[src/rtl/dpsk_frame_sync.sv]
// dpsk_frame_sync: sync-word hunter (polarity-correcting, error-tolerant), length-framed payload parser and commit-on-accept FIFO.
// Optional checksum byte after the payload is enabled by defining DPSK_CHKSUM_EN.
module dpsk_frame_sync #(
    parameter int                SYNC_W     = 16,
    parameter logic [SYNC_W-1:0] SYNC_WORD  = 16'hEB90,
    parameter int                MAX_ERR    = 1,
    parameter int                MAX_LEN    = 64,
    parameter int                FIFO_DEPTH = 128
) (
    input  logic       sys_clk,
    input  logic       rst_n,
    input  logic       bit_data,
    input  logic       bit_vld,
    output logic [7:0] out_data,
    output logic       out_vld,
    input  logic       out_ready,
    output logic       locked,
    output logic       polarity,
    output logic       frame_ok,
    output logic       frame_err
);
    localparam int AW = $clog2(FIFO_DEPTH);
    localparam int CW = $clog2(SYNC_W);
    typedef enum logic [2:0] {HUNT, LEN, PAY, CHK, COMMIT} state_t;
    state_t            r_state;
    logic [SYNC_W-1:0] r_sreg, w_sreg;
    logic [CW-1:0]     r_seen;
    logic [2:0]        r_bcnt;
    logic [7:0]        r_byte, r_cnt, r_sum, w_byte;
    logic [AW:0]       r_wp_t, r_wp_c, r_rp, w_used, w_free;
    logic [7:0]        r_mem [FIFO_DEPTH];
    logic              r_pol, r_locked, r_ok, r_err;
    logic              w_bit, w_done, w_judge, w_mn, w_mi, w_len_bad, w_abort;
    assign w_sreg    = {r_sreg[SYNC_W-2:0], bit_data};
    assign w_judge   = r_seen >= CW'(SYNC_W - 1);
    assign w_mn      = $countones(w_sreg ^ SYNC_WORD) <= MAX_ERR;
    assign w_mi      = $countones(w_sreg ^ ~SYNC_WORD) <= MAX_ERR;
    assign w_bit     = bit_data ^ r_pol;
    assign w_byte    = {r_byte[6:0], w_bit};
    assign w_done    = bit_vld && r_bcnt == 3'd7;
    assign w_used    = r_wp_t - r_rp;
    assign w_free    = (AW+1)'(FIFO_DEPTH) - w_used;
    assign w_len_bad = w_byte == 8'd0 || 32'(w_byte) > MAX_LEN || 32'(w_byte) > 32'(w_free);
    assign w_abort   = w_done && ((r_state == LEN && w_len_bad) || (r_state == CHK && w_byte != r_sum));
    assign out_vld   = r_wp_c != r_rp;
    assign out_data  = r_mem[r_rp[AW-1:0]];
    assign locked    = r_locked;
    assign polarity  = r_pol;
    assign frame_ok  = r_ok;
    assign frame_err = r_err;
    always_ff @(posedge sys_clk)
        if (r_state == PAY && w_done) r_mem[r_wp_t[AW-1:0]] <= w_byte;
    always_ff @(posedge sys_clk or negedge rst_n) begin
        if (!rst_n) begin
            r_state  <= HUNT;
            r_sreg   <= '0;
            r_seen   <= '0;
            r_bcnt   <= '0;
            r_byte   <= '0;
            r_cnt    <= '0;
            r_sum    <= '0;
            r_wp_t   <= '0;
            r_wp_c   <= '0;
            r_rp     <= '0;
            r_pol    <= 1'b0;
            r_locked <= 1'b0;
            r_ok     <= 1'b0;
            r_err    <= 1'b0;
        end else begin
            r_ok  <= 1'b0;
            r_err <= 1'b0;
            if (out_vld && out_ready) r_rp <= r_rp + 1'b1;
            if (bit_vld && r_state inside {LEN, PAY, CHK}) begin
                r_bcnt <= r_bcnt + 1'b1;
                r_byte <= w_byte;
            end
            case (r_state)
                HUNT: if (bit_vld) begin
                    r_sreg <= w_sreg;
                    r_seen <= w_judge ? r_seen : r_seen + 1'b1;
                    if (w_judge && (w_mn || w_mi)) begin
                        r_pol    <= !w_mn;
                        r_locked <= 1'b1;
                        r_state  <= LEN;
                    end
                end
                LEN: if (w_done && !w_len_bad) begin
                    r_cnt   <= w_byte;
                    r_sum   <= 8'd0;
                    r_state <= PAY;
                end
                PAY: if (w_done) begin
                    r_wp_t <= r_wp_t + 1'b1;
                    r_sum  <= r_sum + w_byte;
                    r_cnt  <= r_cnt - 8'd1;
`ifdef DPSK_CHKSUM_EN
                    if (r_cnt == 8'd1) r_state <= CHK;
`else
                    if (r_cnt == 8'd1) r_state <= COMMIT;
`endif
                end
                CHK: if (w_done && w_byte == r_sum) r_state <= COMMIT;
                default: begin
                    // a bit arriving now is the first bit of the next hunt
                    r_wp_c   <= r_wp_t;
                    r_ok     <= 1'b1;
                    r_locked <= 1'b0;
                    r_state  <= HUNT;
                    r_sreg   <= bit_vld ? {{(SYNC_W-1){1'b0}}, bit_data} : '0;
                    r_seen   <= bit_vld ? CW'(1) : '0;
                end
            endcase
            if (w_abort) begin
                r_wp_t   <= r_wp_c;
                r_err    <= 1'b1;
                r_locked <= 1'b0;
                r_sreg   <= '0;
                r_seen   <= '0;
                r_state  <= HUNT;
            end
        end
    end
endmodule
[config.mk]
export PLATFORM = asap7
export DESIGN_NAME = dpsk_frame_sync
export DESIGN_NICKNAME = d
export VERILOG_FILES = /design/src/rtl/dpsk_frame_sync.sv
export SDC_FILE = /design/constraint.sdc
export NUM_CORES = 1
export LEC_CHECK = 0
export CORE_MARGIN = 1
export CORE_UTILIZATION = 41
export CORNER = BC
export CTS_BUF_LIST = BUFx8_ASAP7_75t_R
export DETAILED_ROUTE_END_ITERATION = 7
export DONT_BUFFER_PORTS = 1
export GPL_ROUTABILITY_DRIVEN = 0
export PLACE_DENSITY = 0.67
export SLEW_MARGIN = 15
export SYNTH_ARGS = -nofsm -noshare
export SYNTH_HDL_FRONTEND = slang
export SYNTH_SLANG_ARGS = --single-unit
[constraint.sdc]
# times in ps, capacitances in fF
create_clock -name sys_clk -period 450 [get_ports sys_clk]
set_input_delay 45 -clock sys_clk [delete_from_list [all_inputs] [get_ports sys_clk]]
set_output_delay 45 -clock sys_clk [all_outputs]
set_load 2 [all_outputs]
==> out/results.ini, run 1 <==
[floorplanning]
start_util_pct = 41.21
rows = 163
die_w_um = 46.20
io-pin-count = 18
fp.dieH_um = 46.20
core_area_sq_mm = 0.001944
dieArea_sq_mm = 0.002135

[power_and_ir_drop]
clkPwrFrac_pct = 20.7
switchingPower_mw = 5.181
leakage_nw = 531.1
max-vdd-ir-drop_mv = 7.286
power.internal_mw = 9.649
power.density_mw_per_mm2 = 17640
comb_power_share_pct = 44.9
p_seq_share_pct = 34.3
swShare_pct = 34.93

[synth]
ys_ff_latch = 1100
synth_xor_area_share_pct = 0.8808
synth_top_area_share_pct = 37.27
synth_simple_gate_area_share_pct = 23.56
synth.top_cells.by_count = 1193 x NAND2x1, 1024 x DFFHQNx1, 950 x OA21x2
synth_top_cell_by_area = DFFHQNx1
synth_area_per_cell_sq_um = 0.1243
synth_compound_area_share_pct = 25.64
ys_warn_count = 1
ys_seq_area_share_pct = 40.87
postSynthCellCount = 6445
synthDistinctLibCells = 41
yosysMostFrequentCell = NAND2x1
netlist_area_sq_um = 801.1
synthArstFlopShare_pct = 6.909
synth_ff_type = DFFHQNx1
synth_area_leaders = DFFHQNx1 37%, NAND2x1 13%, OA21x2 12%, OA211x2 7.6%, BUFx2 5.2%
yosys.area_share.adder_pct = 0.4896
synth_comb_area_leader = compound AO/OA/AOI/OAI gates

[worst_setup_path]
cp_max_fo = 64
startpoint_type = register
crit_type = register to output port
cp.required_ps = 405
critPathCaptureType = output port
critPathArrivalTime_ps = 403

[timing]
slew_viol_final = 0
period_share_pct = 99.51
tightest_slew_ps = 225.3
rsz0062_at_grt = true
setup_viol = 0
fmax_mhz = 2233
finalHoldViolCount = 0
period_needed_ps = 447.8
finClkSkew_ps = 5.627
fin_ws_ps = 2.214
holdWs_ps = 7.480
slew_headroom_pct = 29.60
tns_ps = 0

[final_layout]
final_nets = 6331
area_delta_synth_final_pct = 4.968
n_antenna_cell = 0
final_layout_size_suffix_gt1_share_pct = 32.77
multi_input_area_sq_um = 405.5
fin_cells = 6817
ff_latch_area_sq_um = 327.4
fillers = 9173
design_area_sq_um = 840.9

[drt]
routed_via_density = 8.444
firstDrtPassIters = 5
wl_per_cell_um = 2.983
routed_wl_um = 20340
drt.antenna.violating_nets = 0
drt_iter0_markers = 1401
vias = 57560
wl_m4_um = 2353
m3_length_um = 9929
drc = 0
routedLengthm2_um = 7640

[placement]
dp_hpwl_um = 11160
port_buffers = 0
place_area_sq_um = 785.6
post-place-ws_ps = 13.44
placedCellCount = 6458

[clock_tree]
clkSinkCount = 1100
cts_buffers = 132
h-tree-depth = 4
path_clk_slew_ps = 13
cts_tree = built
clockBufferDepth = 3
clock_latency_ps = 81
cts-root-buf = BUFx8

[global_routing]
grt_max_degree = 120
gr-total-overflow = 0
grt_usage_pct = 10.54
grt_pass1_vias = 48150
grt_pass1_wl_um = 28430

[min_path]
min_path_type = input pin to asynchronous set/reset pin

[run]
cap_viol_max_count = 0

[outcome]
status = finished, final reports clean

-- final timing paths --
kind | from | endpoint | slack (ps) | depth (start not counted)
max in group asynchronous | rst_n | r_wp_t[3] | 406 | 4
min in group sys_clk | bit_data | r_sum[1] | 14 | 4
setup / recovery | r_rp[2] | out_data[1] | 2 | 9
setup reg to reg | r_rp[1] | locked | 4 | 18
hold reg to reg | r_mem[98][5] | r_mem[98][5] | 37 | 1
hold / removal | rst_n | frame_ok | 7 | 4
-- area by class of cell --
| cell class | instances | share of cell area [%] |
|---|---|---|
| Multi-Input combinational cell | 4178 | 48.22 |
| Clock inverter | 69 | 0.4300 |
| Tie cell | 76 | 0.3953 |
| Timing Repair Buffer | 240 | 4.093 |
| Inverter | 582 | 3.098 |
| Tap cell | 408 | 1.415 |
| Sequential cell | 1100 | 38.93 |
| Clock buffer | 164 | 3.412 |
-- registers in the layout, indices dropped and copies added, names as in the netlist, 3 cells and up --
signal / cells
r_bcnt: 3
r_rp: 8
r_seen: 4
r_cnt: 8
r_wp_c: 8
r_state: 3
r_mem: 1024
r_sreg: 15
r_wp_t: 8
r_byte: 7
r_sum: 8
-- stage by stage --
step	utilization (%)	power, mW
detailed placement	40.41	11.17
floorplan	-	10.36
finish	43.26	14.83
global route	43.26	15.18
global placement	40.41	11.15
CTS	42.57	14.43
-- critical path, stage by stage (launching register included) --
cell and delay, ps:
DFFASRHQNx1 45, BUFx6f 20, INVx3 17, BUFx6f 23
OR3x1 47, AND3x1 14, OR3x1 20, AND3x1 16
OR3x2 29, OA31x2 27
-- power by group through the flow --
stage	Sequential [mW]	Clock (mW)	Combinational, mW
final	5.09	3.08	6.67
after detailed placement	5.19	0	5.98
after floorplan	5.14	0	5.22
after CTS	5.09	3.08	6.26
after global placement	5.19	0	5.96
after global routing	5.12	3.20	6.86
-- repair_timing --
action,4_1_cts,5_1_grt
gates cloned,17,31
endpoints found under the hold margin,105,0
setup buffers,19,43
hold buffers,18,0
pin swaps,25,55
setup endpoints to repair,8,39
-- cell families (layout without fill, tap and decap cells) --
family	Yosys count	after routing
flip-flops	1100	1100
other	1	76
XOR/XNOR	44	44
AO/OA/AOI/OAI	1961	1962
AND/OR/NAND/NOR	2151	2151
buffers and inverters	1167	1055
adder cells (fa/ha/maj)	21	21
-- layout by cell type (no fill, tap or decap), drive strengths merged, types with 6 or more instances in the layout --
cell type	netlist	final
AND4	8	8
OR3	441	441
AO21	388	388
AOI21	40	40
OR4	6	6
AND2	73	73
OR2	49	49
NAND2	1194	1194
DFFHQN	1024	1024
TIEHI	1	76
NOR2	271	271
BUF	585	404
OAI21	14	14
FA	16	16
XOR2	18	18
DFFASRHQN	76	76
INV	582	650
OAI22	24	24
XNOR2	26	26
OA21	950	951
AND3	102	102
OA211	521	521
-- routing by layer --
metal	share of wire, %	vias to the layer above	global-route usage (%)
M7	0	-	0
M5	2.0	6	1.755
M4	12	351	2.475
M2	38	32340	25.26
M1	-	21020	-
M6	0.030	0	0
M3	49	3840	21.72
Note: power is estimated with default switching activity, not from simulation.
==> run 2, diff against run 1 <==
- CORE_MARGIN: 1 -> 1.2
- REMOVE_ABC_BUFFERS: unset -> 1
==> run 2 against run 1 <==
The run now ends with negative setup slack unresolved. Combinational power fell by 1%. Global-route usage fell by 0.14 points. Die area rose by 1.7%. First-iteration DRC count fell by 1.5%. Fmax fell by 3.0%. Critical path type unchanged. Largest cell class unchanged.
==> out/results.ini, run 2 (synthesis gave the netlist of run 1 again) <==
[outcome]
status = complete, but fails checks  ; was finished, final reports clean
violations = negative setup slack

[drt]
drt_iter0_markers = 1380  ; was 1401
routed_via_density = 8.450  ; was 8.444
drt.antenna.violating_nets = 0  ; unchanged
firstDrtPassIters = 5  ; unchanged
vias = 57290  ; was 57560
routed_wl_um = 20100  ; was 20340 um
drc = 0  ; unchanged
wl_per_cell_um = 2.964  ; was 2.983 um

[timing]
slew_headroom_pct = 10.75  ; was 29.60%
period_needed_ps = 461.4  ; was 447.8 ps
finalHoldViolCount = 0  ; unchanged
fin_ws_ps = -11.44  ; was 2.214 ps
finClkSkew_ps = 6.904  ; was 5.627 ps
slew_viol_final = 0  ; unchanged
period_share_pct = 102.5  ; was 99.51%
rsz0062_at_grt = true  ; unchanged
setup_viol = 7  ; was 0
fmax_mhz = 2167  ; was 2233 MHz
tightest_slew_ps = 285.6  ; was 225.3 ps

[power_and_ir_drop]
max-vdd-ir-drop_mv = 9.084  ; was 7.286 mV
clkPwrFrac_pct = 20.3  ; was 20.7%
swShare_pct = 35.00  ; was 34.93%
power.total_mw = 14.67  ; was 14.83 mW
comb_power_share_pct = 45.0  ; was 44.9%
power.internal_mw = 9.534  ; was 9.649 mW
switchingPower_mw = 5.133  ; was 5.181 mW
power.density_mw_per_mm2 = 17570  ; was 17640 mW/mm^2
p_seq_share_pct = 34.7  ; was 34.3%
leakage_nw = 526.2  ; was 531.1 nW

[worst_setup_path]
critPathCaptureType = output port  ; unchanged
crit_type = register to output port  ; unchanged
critPathArrivalTime_ps = 416  ; was 403 ps
cp_max_fo = 58  ; was 64
cp.required_ps = 405  ; about the same
startpoint_type = register  ; unchanged

[global_routing]
gr-total-overflow = 0  ; unchanged
grt_usage_pct = 10.40  ; was 10.54%
grt_pass1_wl_um = 28380  ; was 28430 um
grt_pass1_vias = 48700  ; was 48150
grt_max_degree = 142  ; was 120

[final_layout]
final_layout_size_suffix_gt1_share_pct = 32.34  ; was 32.77%
final_common_cell = NAND2x1  ; unchanged
area_delta_synth_final_pct = 4.209  ; was 4.968%
largest_register_ff_count = 1024  ; unchanged
n_antenna_cell = 0  ; unchanged
final_nets = 6302  ; was 6331
fillers = 9243  ; was 9173
mostFrequentLayoutCells = 1192 x NAND2x1, 1024 x DFFHQNx1, 951 x OA21x2  ; was 1191 x NAND2x1, 1024 x DFFHQNx1, 951 x OA21x2

[clock_tree]
clockBufferDepth = 3  ; unchanged
clock_latency_ps = 83  ; was 81 ps
clkSinkCount = 1100  ; unchanged
path_clk_slew_ps = 12  ; was 13 ps
cts_buffers = 135  ; was 132
cts_tree = built  ; unchanged
cts-root-buf = BUFx8  ; unchanged
h-tree-depth = 4  ; unchanged

[floorplanning]
die_w_um = 46.60  ; was 46.20 um
start_util_pct = 41.26  ; was 41.21%
io-pin-count = 18  ; unchanged
fp.dieH_um = 46.60  ; was 46.20 um
dieArea_sq_mm = 0.002172  ; was 0.002135 sq mm
rows = 163  ; unchanged
core_area_sq_mm = 0.001942  ; was 0.001944 sq mm

[run]
cap_viol_max_count = 0  ; unchanged

[placement]
post-place-ws_ps = 21.04  ; was 13.44 ps
port_buffers = 0  ; unchanged
dp_hpwl_um = 11130  ; was 11160 um

[min_path]
min_path_type = input pin to asynchronous set/reset pin  ; unchanged

==> run 2: repair_timing <==
action                                  CTS  global route
hold buffers                             18             0
setup buffers                            15            46
endpoints found under the setup margin    8            31
cloned                                    9            20
hold endpoints to repair                 95             0
pin swaps                                44            62
==> run 2: layer usage <==
metal | global-route usage, % | vias to the layer above | part of all wire [%] | wire [um]
M1 | - | 20950 | - | -
M2 | 26.09 | 32250 | 39 | 7824
M3 | 20.53 | 3774 | 47 | 9472
M4 | 2.514 | 307 | 12 | 2441
M5 | 1.534 | 2 | 1.8 | 356
M6 | 0 | 0 | 0.015 | 3
M7 | 0 | - | 0 | 0
==> run 2: layout make-up <==
| type | count | area, sq um | area share, % |
|---|---|---|---|
| Clock buffer | 155 | 27.12 | 3.248 |
| Inverter | 582 | 25.89 | 3.102 |
| Timing Repair Buffer | 208 | 29.58 | 3.543 |
| Multi-Input combinational cell | 4178 | 406.0 | 48.62 |
| Tap cell | 408 | 11.90 | 1.425 |
| Clock inverter | 73 | 3.689 | 0.4418 |
| Sequential cell | 1100 | 327.4 | 39.22 |
| Tie cell | 76 | 3.324 | 0.3982 |
==> run 2: through the flow <==
stage | hold WS [ps] | cell area, sq um | utilization [%] | instances | setup TNS (ps)
final | 10.01 | 834.9 | 43.00 | 6780 | -47.35
after global routing | 2.721 | 834.9 | 43.00 | 6780 | -91.61
after CTS | 0.4187 | 824.0 | 42.44 | 6718 | -2.175
after detailed placement | 36.67 | 785.0 | 40.43 | 6448 | 0
after global placement | 35.97 | 785.0 | 40.43 | 6448 | 0
after floorplan | 28.10 | 761.3 | - | 5935 | -154386
==> run 2: worst paths after layout <==
| kind | start | end | slack, ps | cells past startpoint |
|---|---|---|---|---|
| max in group asynchronous | rst_n | r_rp[1] | 365 | 5 |
| setup reg to reg | r_rp[1] | r_sreg[8] | 9 | 17 |
| setup / recovery | r_rp[0] | out_data[6] | -11 | 11 |
| min in group sys_clk | bit_vld | r_sreg[1] | 14 | 2 |
| hold / removal | rst_n | frame_ok | 10 | 5 |
| hold reg to reg | r_mem[98][4] | r_mem[98][4] | 37 | 1 |
==> run 2: critical path: stages (launching register included) <==
cell	delay [ps]
DFFASRHQNx1	45
BUFx6f	19
BUFx6f	16
BUFx24	21
NAND2x1	8
OA211x2	31
OR3x1	20
OA211x2	26
OR3x1	24
OA211x2	29
OR3x1	27
AND2x4	20
==> run 2: power groups by stage <==
stage	clock, mW	combinational (mW)	sequential, mW
2_1_floorplan	0	4.83	5.45
3_3_place_gp	0	5.98	5.19
3_5_place_dp	0	6.00	5.19
4_1_cts	2.98	6.19	5.09
5_1_grt	3.10	6.80	5.13
6_report	2.98	6.60	5.09
==> run 3, diff against run 2 <==
- CTS_BUF_LIST: BUFx8_ASAP7_75t_R -> unset
==> run 3 against run 2 <==
The flow still finishes with violations (negative setup slack). Flip-flop and latch count stayed put. First-iteration DRC count rose by 1.5%. Via count is 0.98% lower. Sequential power hardly changed. Clock skew rose by 6.5 ps. Total power is 1.8% higher. Largest cell class unchanged. Largest power group unchanged.
==> out/results.ini, run 3 (synthesis gave the netlist of run 1 again) <==
[outcome]
status = complete, but fails checks  ; unchanged
violations = negative setup slack  ; unchanged

[worst_setup_path]
slowest_delay_ps = 56  ; was 45 ps
worstReg2RegEnd = r_sreg[14]  ; was r_sreg[8]
startpoint_type = register  ; unchanged
reg2reg_depth = 18  ; was 17
cp.required_ps = 405  ; about the same
path_cells = BUFx10 -> OR3x1 -> AND3x4 -> OR3x1 -> OA211x2 -> OR3x1 -> OA21x2  ; was BUFx6f -> BUFx6f -> BUFx24 -> NAND2x1 -> OA211x2 -> OR3x1 -> OA211x2 -> OR3x1 -> OA211x2 -> OR3x1 -> AND2x4
cp_slowest_cell = DFFASRHQNx1  ; unchanged
r2r_start = r_rp[1]  ; unchanged
critPathArrivalTime_ps = 415  ; was 416 ps
cp_max_fo = 127  ; was 58
rrSetupSlack_ps = 7  ; was 9 ps
crit_end = out_data[5]  ; was out_data[6]
critPathCaptureType = output port  ; unchanged
crit_start = r_rp[2]  ; was r_rp[0]
path_common_cell = OR3x1
crit_type = register to output port  ; unchanged

[run]
cap_viol_max_count = 0  ; unchanged

[timing]
finalHoldViolCount = 0  ; unchanged
tns_ps = -28.36  ; was -47.35 ps
setup_viol = 5  ; was 7
fin_ws_ps = -9.980  ; was -11.44 ps
slew_headroom_pct = 14.02  ; was 10.75%
rsz0062_at_grt = true  ; unchanged
holdWs_ps = 12.95  ; was 10.01 ps
period_needed_ps = 460.0  ; was 461.4 ps
tightest_slew_ps = 275.1  ; was 285.6 ps
fmax_mhz = 2174  ; was 2167 MHz
slew_viol_final = 0  ; unchanged
finClkSkew_ps = 13.45  ; was 6.904 ps
period_share_pct = 102.2  ; was 102.5%

[floorplanning]
die_w_um = 46.60  ; unchanged
io-pin-count = 18  ; unchanged
dieArea_sq_mm = 0.002172  ; unchanged
fp.dieH_um = 46.60  ; unchanged
start_util_pct = 41.26  ; unchanged
core_area_sq_mm = 0.001942  ; unchanged
rows = 163  ; unchanged

[clock_tree]
clockBufferDepth = 3  ; unchanged
path_clk_slew_ps = 18  ; was 12 ps
cts-root-buf = BUFx16f  ; was BUFx8
cts_buffers = 57  ; was 135
clkSinkCount = 1100  ; unchanged
cts_tree = built  ; unchanged
clock_latency_ps = 80  ; was 83 ps
h-tree-depth = 2  ; was 4

[global_routing]
grt_pass1_vias = 47860  ; was 48700
grt_pass1_wl_um = 27920  ; was 28380 um
grt_max_degree = 142  ; unchanged
grt_usage_pct = 10.14  ; was 10.40%
gr-total-overflow = 0  ; unchanged

[final_layout]
multi_input_area_sq_um = 405.8  ; was 406.0 sq um
area_delta_synth_final_pct = 3.900  ; was 4.209%
fillers = 9108  ; was 9243
ff_latch_area_sq_um = 327.4  ; unchanged
mostFrequentLayoutCells = 1192 x NAND2x1, 1024 x DFFHQNx1, 951 x OA21x2  ; unchanged
largest_register_ff_count = 1024  ; unchanged
n_antenna_cell = 0  ; unchanged
final_common_cell = NAND2x1  ; unchanged
final_layout_size_suffix_gt1_share_pct = 31.67  ; was 32.34%
final_nets = 6207  ; was 6302

[min_path]
min_path_type = input pin to register  ; was input pin to asynchronous set/reset pin

[power_and_ir_drop]
max-vdd-ir-drop_mv = 8.304  ; was 9.084 mV
leakage_nw = 529.4  ; was 526.2 nW
clkPwrFrac_pct = 22.6  ; was 20.3%
swShare_pct = 33.89  ; was 35.00%
power.density_mw_per_mm2 = 17940  ; was 17570 mW/mm^2
comb_power_share_pct = 43.4  ; was 45.0%
switchingPower_mw = 5.060  ; was 5.133 mW
p_seq_share_pct = 34.0  ; was 34.7%
power.internal_mw = 9.869  ; was 9.534 mW

[drt]
wl_per_cell_um = 2.993  ; was 2.964 um
firstDrtPassIters = 4  ; was 5
drt_iter0_markers = 1401  ; was 1380
vias = 56730  ; was 57290
routed_wl_um = 19860  ; was 20100 um
routed_via_density = 8.547  ; was 8.450
drt.antenna.violating_nets = 0  ; unchanged
drc = 0  ; unchanged

[placement]
port_buffers = 0  ; unchanged
post-place-ws_ps = 21.04  ; unchanged
dp_hpwl_um = 11130  ; unchanged

run 3: critical path, delay by kind of cell (launching register included):
family	cells	cell delay, ps
simple gates	4	122
flops	1	56
compound gates	2	44
buf+inv	1	36
run 3: power groups by stage:
stage | registers [mW] | clock network, mW | logic (mW)
after detailed placement | 5.19 | 0 | 6.00
final | 5.08 | 3.37 | 6.48
after global routing | 5.11 | 3.48 | 6.67
after global placement | 5.19 | 0 | 5.98
after CTS | 5.08 | 3.38 | 6.13
after floorplan | 5.45 | 0 | 4.83
run 3: how the worst min path moves through the flow:
stage,slack [ps],to,from,cells after the start
after floorplan,28,frame_err,rst_n,0
after global placement,36,r_mem[57][6],r_mem[57][6],1
after detailed placement,37,r_mem[98][6],r_mem[98][6],1
after CTS,1,r_sreg[1],bit_vld,2
after global routing,10,r_sreg[1],bit_vld,2
final,13,r_sreg[1],bit_vld,2
run 3: layout make-up:
class / instances / share of cell area [%]
multi-input cells: 4178 / 48.76
flip-flops and latches: 1100 / 39.33
clock buffers: 91 / 3.671
repair buffers: 191 / 3.186
inverters: 582 / 3.114
well taps: 408 / 1.429
tie cells: 76 / 0.3994
clock inverters: 11 / 0.1086
run 3: metrics by stage:
step                util, %  total power [mW]  area (sq um)  instances
global placement      40.43             11.16         785.0       6448
global route          42.87             15.26         832.4       6637
finish                42.87             14.93         832.4       6637
detailed placement    40.43             11.19         785.0       6448
floorplan                 -             10.28         761.3       5935
CTS                   42.36             14.60         822.5       6588
run 3: what timing repair did:
item,4_1_cts,5_1_grt
hold buffers,19,0
endpoints found under the hold margin,94,0
endpoints found under the setup margin,8,27
cloned,5,23
pin swaps,27,63
setup buffers,14,29
run 3: routing by layer:
layer / vias to the layer above / wire [um] / global-route usage, %
M7: - / 0 / 0
M6: 0 / 0 / 0
M5: 0 / 262 / 1.097
M4: 191 / 2316 / 1.960
M3: 3630 / 9463 / 20.38
M2: 32190 / 7821 / 25.81
M1: 20720 / - / -
